<file path="config.mk">
export PLATFORM = ihp-sg13g2
export DESIGN_NAME = regfile_mp
export DESIGN_NICKNAME = d
export VERILOG_FILES = /design/src/rtl/regfile_pkg.sv /design/src/rtl/regfile_rd_port.sv /design/src/rtl/regfile_mp.sv
export SDC_FILE = /design/constraint.sdc
export NUM_CORES = 2
export LEC_CHECK = 0
export BUFFER_PORTS_ARGS = -buffer_cell sg13g2_buf_4
export CORE_MARGIN = 30
export CORE_UTILIZATION = 60
export CTS_BUF_LIST = sg13g2_buf_4 sg13g2_buf_8 sg13g2_buf_16
export DETAILED_ROUTE_END_ITERATION = 7
export PLACE_DENSITY = 0.87
export SYNTH_ARGS = -nofsm -noshare
export SYNTH_HDL_FRONTEND = slang
export SYNTH_SLANG_ARGS = --single-unit
export TNS_END_PERCENT = 10
</file>
<file path="constraint.sdc">
create_clock -name clk -period 1.6 [get_ports clk]
set_clock_uncertainty 0.05 [all_clocks]
set_input_delay 0.32 -clock clk [delete_from_list [all_inputs] [get_ports clk]]
set_output_delay 0.32 -clock clk [all_outputs]
set_load 0.005 [all_outputs]
</file>
<file path="src/rtl/regfile_pkg.sv">
// Shared constants, write-winner struct and the helper that picks the winning write port.
package regfile_pkg;
  localparam int DEF_DATA_W = 32;
  localparam int DEF_ADDR_W = 5;
  localparam int MAX_WR     = 2;
  localparam int MAX_ADDR_W = 8;
  localparam int WR_IDX_W   = 1;
  localparam logic [MAX_ADDR_W-1:0] ZERO_REG = '0;

  typedef struct packed {
    logic                hit;
    logic [WR_IDX_W-1:0] idx;
  } wr_win_t;

  // Ascending scan: the highest-index port hitting the address wins.
  function automatic wr_win_t wr_winner(input logic [MAX_WR-1:0]                 en,
                                        input logic [MAX_WR-1:0][MAX_ADDR_W-1:0] addr,
                                        input logic [MAX_ADDR_W-1:0]             a);
    wr_win_t w;
    w = '0;
    for (int j = 0; j < MAX_WR; j++)
      if (en[j] && addr[j] == a && a != ZERO_REG) begin
        w.hit = 1'b1;
        w.idx = WR_IDX_W'(j);
      end
    return w;
  endfunction
endpackage

</file>
<file path="src/rtl/regfile_rd_port.sv">
// One registered read port: zero-register squash, optional bypass (REGFILE_BYPASS_EN), output flops.
module regfile_rd_port
  import regfile_pkg::*;
#(
  parameter int DATA_W = DEF_DATA_W,
  parameter int ADDR_W = DEF_ADDR_W
) (
  input  logic                                clk_i,
  input  logic                                rst_ni,
  input  logic                                rd_en_i,
  input  logic [ADDR_W-1:0]                   rd_addr_i,
  input  logic [DATA_W-1:0]                   rf_data_i,
  input  logic                                rf_pend_i,
  input  logic                                rf_pend_nxt_i,
  input  logic [MAX_WR-1:0]                   wr_en_i,
  input  logic [MAX_WR-1:0][MAX_ADDR_W-1:0]   wr_addr_i,
  input  logic [MAX_WR-1:0][DATA_W-1:0]       wr_data_i,
  output logic [DATA_W-1:0]                   rd_data_o,
  output logic                                rd_pend_o
);
  logic [DATA_W-1:0] data_d, data_q;
  logic              pend_d, pend_q;

`ifdef REGFILE_BYPASS_EN
  wr_win_t win;
  always_comb win = wr_winner(wr_en_i, wr_addr_i, MAX_ADDR_W'(rd_addr_i));
`else
  logic unused_bypass;
  assign unused_bypass = ^{rf_pend_nxt_i, wr_en_i, wr_addr_i, wr_data_i};
`endif

  always_comb begin
    data_d = rf_data_i;
    pend_d = rf_pend_i;
`ifdef REGFILE_BYPASS_EN
    // Forwarded data carries the post-write pending state (a same-cycle pend_set still wins).
    if (win.hit) begin
      data_d = wr_data_i[win.idx];
      pend_d = rf_pend_nxt_i;
    end
`endif
    if (rd_addr_i == ZERO_REG[ADDR_W-1:0]) begin
      data_d = '0;
      pend_d = 1'b0;
    end
  end

  always_ff @(posedge clk_i or negedge rst_ni)
    if (!rst_ni) begin
      data_q <= '0;
      pend_q <= 1'b0;
    end else if (rd_en_i) begin
      data_q <= data_d;
      pend_q <= pend_d;
    end

  assign rd_data_o = data_q;
  assign rd_pend_o = pend_q;
endmodule

</file>
<file path="src/rtl/regfile_mp.sv">
// Multi-port register file with r0 hard-wired to zero and a pending scoreboard.
// Optional same-cycle write-to-read bypass selected by REGFILE_BYPASS_EN.
module regfile_mp
  import regfile_pkg::*;
#(
  parameter int DATA_W = DEF_DATA_W,
  parameter int ADDR_W = DEF_ADDR_W,
  parameter int NUM_RD = 2,
  parameter int NUM_WR = 1
) (
  input  logic                       clk,
  input  logic                       rst_n,
  input  logic [NUM_RD-1:0]          rd_en,
  input  logic [NUM_RD*ADDR_W-1:0]   rd_addr,
  output logic [NUM_RD*DATA_W-1:0]   rd_data,
  output logic [NUM_RD-1:0]          rd_pend,
  input  logic [NUM_WR-1:0]          wr_en,
  input  logic [NUM_WR*ADDR_W-1:0]   wr_addr,
  input  logic [NUM_WR*DATA_W-1:0]   wr_data,
  input  logic                       pend_set,
  input  logic [ADDR_W-1:0]          pend_addr,
  output logic                       wr_conflict
);
  localparam int DEPTH = 2**ADDR_W;

  // Write ports padded to MAX_WR so the package helper sees a fixed shape.
  logic [MAX_WR-1:0]                 wen_p;
  logic [MAX_WR-1:0][MAX_ADDR_W-1:0] waddr_p;
  logic [MAX_WR-1:0][DATA_W-1:0]     wdata_p;

  always_comb begin
    wen_p   = '0;
    waddr_p = '0;
    wdata_p = '0;
    for (int j = 0; j < NUM_WR; j++) begin
      wen_p[j]   = wr_en[j];
      waddr_p[j] = MAX_ADDR_W'(wr_addr[j*ADDR_W +: ADDR_W]);
      wdata_p[j] = wr_data[j*DATA_W +: DATA_W];
    end
  end

  logic [DATA_W-1:0] mem_q [DEPTH];
  logic [DEPTH-1:0]  pend_q, pend_d;
  wr_win_t           win   [DEPTH];
  logic              conflict_d, wr_conflict_q;

  always_comb
    for (int k = 0; k < DEPTH; k++)
      win[k] = wr_winner(wen_p, waddr_p, MAX_ADDR_W'(k));

  // Accepted writes clear; a same-cycle issue to the same destination re-arms it.
  always_comb begin
    pend_d = pend_q;
    for (int j = 0; j < MAX_WR; j++)
      if (wen_p[j] && waddr_p[j] != ZERO_REG)
        pend_d[waddr_p[j][ADDR_W-1:0]] = 1'b0;
    if (pend_set && pend_addr != ZERO_REG[ADDR_W-1:0])
      pend_d[pend_addr] = 1'b1;
  end

  always_comb begin
    conflict_d = 1'b0;
    for (int i = 0; i < MAX_WR; i++)
      for (int j = i + 1; j < MAX_WR; j++)
        if (wen_p[i] && wen_p[j] && waddr_p[i] == waddr_p[j] && waddr_p[i] != ZERO_REG)
          conflict_d = 1'b1;
  end

  always_ff @(posedge clk or negedge rst_n)
    if (!rst_n) begin
      for (int k = 0; k < DEPTH; k++) mem_q[k] <= '0;
      pend_q        <= '0;
      wr_conflict_q <= 1'b0;
    end else begin
      for (int k = 1; k < DEPTH; k++)
        if (win[k].hit) mem_q[k] <= wdata_p[win[k].idx];
      pend_q        <= pend_d;
      wr_conflict_q <= conflict_d;
    end

  assign wr_conflict = wr_conflict_q;

  for (genvar i = 0; i < NUM_RD; i++) begin : g_rd
    logic [ADDR_W-1:0] ra;
    assign ra = rd_addr[i*ADDR_W +: ADDR_W];

    regfile_rd_port #(.DATA_W(DATA_W), .ADDR_W(ADDR_W)) u_rd (
      .clk_i         (clk),
      .rst_ni        (rst_n),
      .rd_en_i       (rd_en[i]),
      .rd_addr_i     (ra),
      .rf_data_i     (mem_q[ra]),
      .rf_pend_i     (pend_q[ra]),
      .rf_pend_nxt_i (pend_d[ra]),
      .wr_en_i       (wen_p),
      .wr_addr_i     (waddr_p),
      .wr_data_i     (wdata_p),
      .rd_data_o     (rd_data[i*DATA_W +: DATA_W]),
      .rd_pend_o     (rd_pend[i])
    );
  end
endmodule

</file>
==> run summary <==
• finished with violations — outcome
• fanout limit — violations in the final reports
• 0.42 ns — clock insertion delay at the later pin of the skew report
• 0.03 ns — clock slew seen by the registers of the worst setup and hold paths
• 393000 um — first-pass GRT wire length
• 8.77 — ratio of routed vias to standard cells
• 0 — final-report max-slew violation count
• 1089 — CTS Sinks
• 49.2% — sequential element share of the synthesized area
• 4060 — number of instances in the synthesized netlist
• 0 — # Max-Cap Violations
• 4800 nW — leakage dissipation
• in -> reg — crit path kind
• 6 — first drt pass iteration count
• 6612 — Filler Cell Count
• 0 — tap cell instance count
• 8 — Critical Path Fanout Max
• false — setup repair after global routing missed its margin
• 684 nW/um^2 — PwrDens
• 124000 um^2 — Non-Filler Cell Area, Final
• 186 — CTS buffer count
• 0 — post-route antenna net violation count
• 57.5 um — detail-routed net length per standard cell
• 180000 um^2 — area of the core
• 0.444 ns — worst-margin pin slew
• 235000 um^2 — die footprint
• 1.83 ns — required time worst endpoint
• 36.2% — multiplexer fraction of the synthesized cell area
• mem_q[641] — startpoint of the most critical register-to-register path
• g_rd[0].u_rd.rd_data_o[1] — CP endpoint
• 4662 — Placed Cells
• input pin — kind of start point of the critical path
• 0.10 ns — slack of the worst reg-to-reg path
• flop — nature of the critical path endpoint
• 4875 — post-route non-filler standard cell count
• g_rd[0].u_rd.rd_data_o[1] — worst reg2reg path endpoint
• 1089 — number of flip-flops and latches in the synthesized netlist
• 26.7 um^2 — mean instance size in the synthesized netlist
• 0 — Final Hold Violating Endpoints
• 0 ns — Total Negative Setup Slacks
• sg13g2_buf_16 — Root Driver
• 0 — remaining design rule violation count
• 4118 — net count after synthesis
• 3.51% — simple-gate share of the synthesized area
• 0 — cells resized by post-CTS repair
• -0.261 ns — worst slack at placement
• wr_data[3] — Hold Startpoint
• 123 — IO Port Bufs
• 42770 — number of vias in the routed layout
• 14.1% — Layout Area Growth over Synthesis
• 1.55 ns — final worst path period need
• sg13g2_dfrbpq_1 49%, sg13g2_mux2_1 20%, sg13g2_mux4_1 16%, sg13g2_buf_8 4.3%, sg13g2_buf_4 1.4% — leading post-synthesis cells by cell area
• sg13g2_mux2_1 — most frequent standard cell in the layout excluding fill and tap cells
• 1.79 ns — arrival time at the worst endpoint
• 53300 um^2 — register area
• 112 — number of rows created at floorplan
• 3.39% — fraction of the mapped netlist area in compound gates
• 125 — number of placed I/O pins
• 485 um — vertical die dimension
• 0.0461 ns — final worst slack
• 115000 um^2 — cell area after placement
• sg13g2_dfrbpq_1 — cell type contributing the most total cell area after synthesis
• 280000 um — detailed-route wire length
• 4 — Max Root-Sink Buffers
• 6 — R2R depth
• 49.2% — area fraction of the dominant cell type after synthesis
• 0 — Post-CTS Repair Setup Buffers
• 13000 uV — peak supply drop
• 0 — grt ovf
• 4924 — final net count
• 97.1% — Period Utilization, post-route
• 17 — maximum number of pins on one net before global-route repair
• 0 — number of antenna diodes
• sg13g2_dfrbpq_1 — Primary FF master, synth
• 4188 — starting DRC count in detailed routing
• done — TritonCTS clock tree
• 0 — Finish-stage setup viols
• in -> reg — worst min-delay path category
• 195000 um — Detail Placement HPWL
• 108000 um^2 — Netlist Area Pre-Place
• 82.3% — worst slew slack as a fraction of its limit
• 0 — antenna violations before repair
• 0.35 ns — highest cell delay on the worst timing path
• 46700 um^2 — area taken by multi-input logic gates
• rd_addr[0] — launch point of the critical path
• 1193 x sg13g2_mux2_1, 1089 x sg13g2_dfrbpq_1, 461 x sg13g2_mux4_1 — highest-count cells in the layout ignoring fill and taps
• 1 — pins over their fanout limit
• sg13g2_buf_4 — most frequent cell on the critical path
• 485 um — Die Wd
• 644 MHz — maximum clock rate
• 34 — number of library cell types mapped by synthesis
• 60.3% — initial standard-cell utilization of the core
• sg13g2_nand4_1 — cell with the largest stage delay on the worst path
• 0.514 — Routability Congestion
• 0% — xor-xnor portion of the synthesized cell area
• buf_4 -> buf_8 -> buf_16 -> mux4_1 -> o21ai_1 -> a21o_1 -> nand4_1 -> buf_4 -> mux2_1 — worst-path cell chain
• 1 — number of warnings issued by yosys
• 18.3% — fraction of final layout cells with drive strength greater than 1
• 41398 — number of global-route vias before repair
• multiplexers — largest family of logic cells by synthesized area
• 14.9% — Overall Global Routing Usage
• 5 — count of H-tree levels built during CTS
-- synthesized netlist by cell type (7+ instances only) --
| master | n |
|---|---|
| sg13g2_a21oi_1 | 33 |
| sg13g2_a221oi_1 | 53 |
| sg13g2_a22oi_1 | 97 |
| sg13g2_and2_1 | 14 |
| sg13g2_and3_1 | 7 |
| sg13g2_buf_1 | 156 |
| sg13g2_buf_16 | 12 |
| sg13g2_buf_2 | 40 |
| sg13g2_buf_4 | 104 |
| sg13g2_buf_8 | 199 |
| sg13g2_dfrbpq_1 | 1089 |
| sg13g2_inv_1 | 13 |
| sg13g2_mux2_1 | 1193 |
| sg13g2_mux4_1 | 461 |
| sg13g2_nand2_1 | 89 |
| sg13g2_nand2b_1 | 47 |
| sg13g2_nand3_1 | 56 |
| sg13g2_nand4_1 | 23 |
| sg13g2_nor2_1 | 88 |
| sg13g2_nor2_2 | 13 |
| sg13g2_nor2b_1 | 15 |
| sg13g2_nor3_1 | 19 |
| sg13g2_o21ai_1 | 163 |
| sg13g2_or2_1 | 42 |
-- sequential cells by signal (all words and copies together) (netlist names) --
signal / count
mem_q: 992
g_rd.u_rd.rd_data_o: 64
pend_q: 31
g_rd.u_rd.rd_pend_o: 2
-- how the worst min path moves through the flow --
stage / endpoint / slack (ns) / cells past startpoint
floorplan: pend_q[2] / 0.22 / 2
global placement: pend_q[7] / 0.24 / 2
detailed placement: pend_q[4] / 0.24 / 2
CTS: mem_q[426] / 0.0003 / 2
global route: mem_q[419] / 0.002 / 2
finish: mem_q[227] / 0.08 / 2
-- timing repair --
action                                  4_1_cts  5_1_grt
endpoints found under the setup margin        0        0
hold buffers                                  5       11
endpoints found under the hold margin        10       30
-- stage by stage --
stage | hold WS [ns] | power (mW) | utilization [%]
after floorplan | 0.222 | 53.4 | -
after global placement | 0.238 | 56.7 | 63.7
after detailed placement | 0.243 | 57.3 | 63.7
after CTS | 0.000334 | 84.0 | 68.7
after global routing | 0.00219 | 86.1 | 68.8
final | 0.0797 | 84.6 | 68.8
-- where the power goes --
group          switching, mW  internal [mW]
sequential              3.18           43.8
combinational           4.24           6.74
clock                   8.86           17.8
-- layout make-up --
cell class	instances	area share, %
sequential	1089	43.1
inverter	18	0.0865
tie	1	0.00587
clock buffer	196	7.19
multi-input combinational	2441	37.8
clock inverter	1	0.00440
timing repair buffer	1129	11.8
-- routing by layer --
layer	GRT usage, %	up-vias	routed length [um]
Metal3	23.2	2951	122000
Metal1	-	18369	-
Metal4	1.90	84	26300
Metal2	35.6	21366	131000
Metal5	0.0172	-	635
-- cell families (layout without fill, tap and decap cells) --
| kind of cell | after synthesis | in the layout |
|---|---|---|
| other | 1 | 1 |
| flip-flops | 1089 | 1089 |
| buffers and inverters | 529 | 1344 |
| multiplexers | 1654 | 1654 |
| AO/OA/AOI/OAI | 352 | 352 |
| AND/OR/NAND/NOR | 435 | 435 |
-- critical path, delay by kind of cell --
family,cells,cell delay [ns]
compound gates,2,0.28
mux,2,0.33
buf+inv,4,0.50
simple gates,1,0.35
Power figures use the tool's default switching activity.
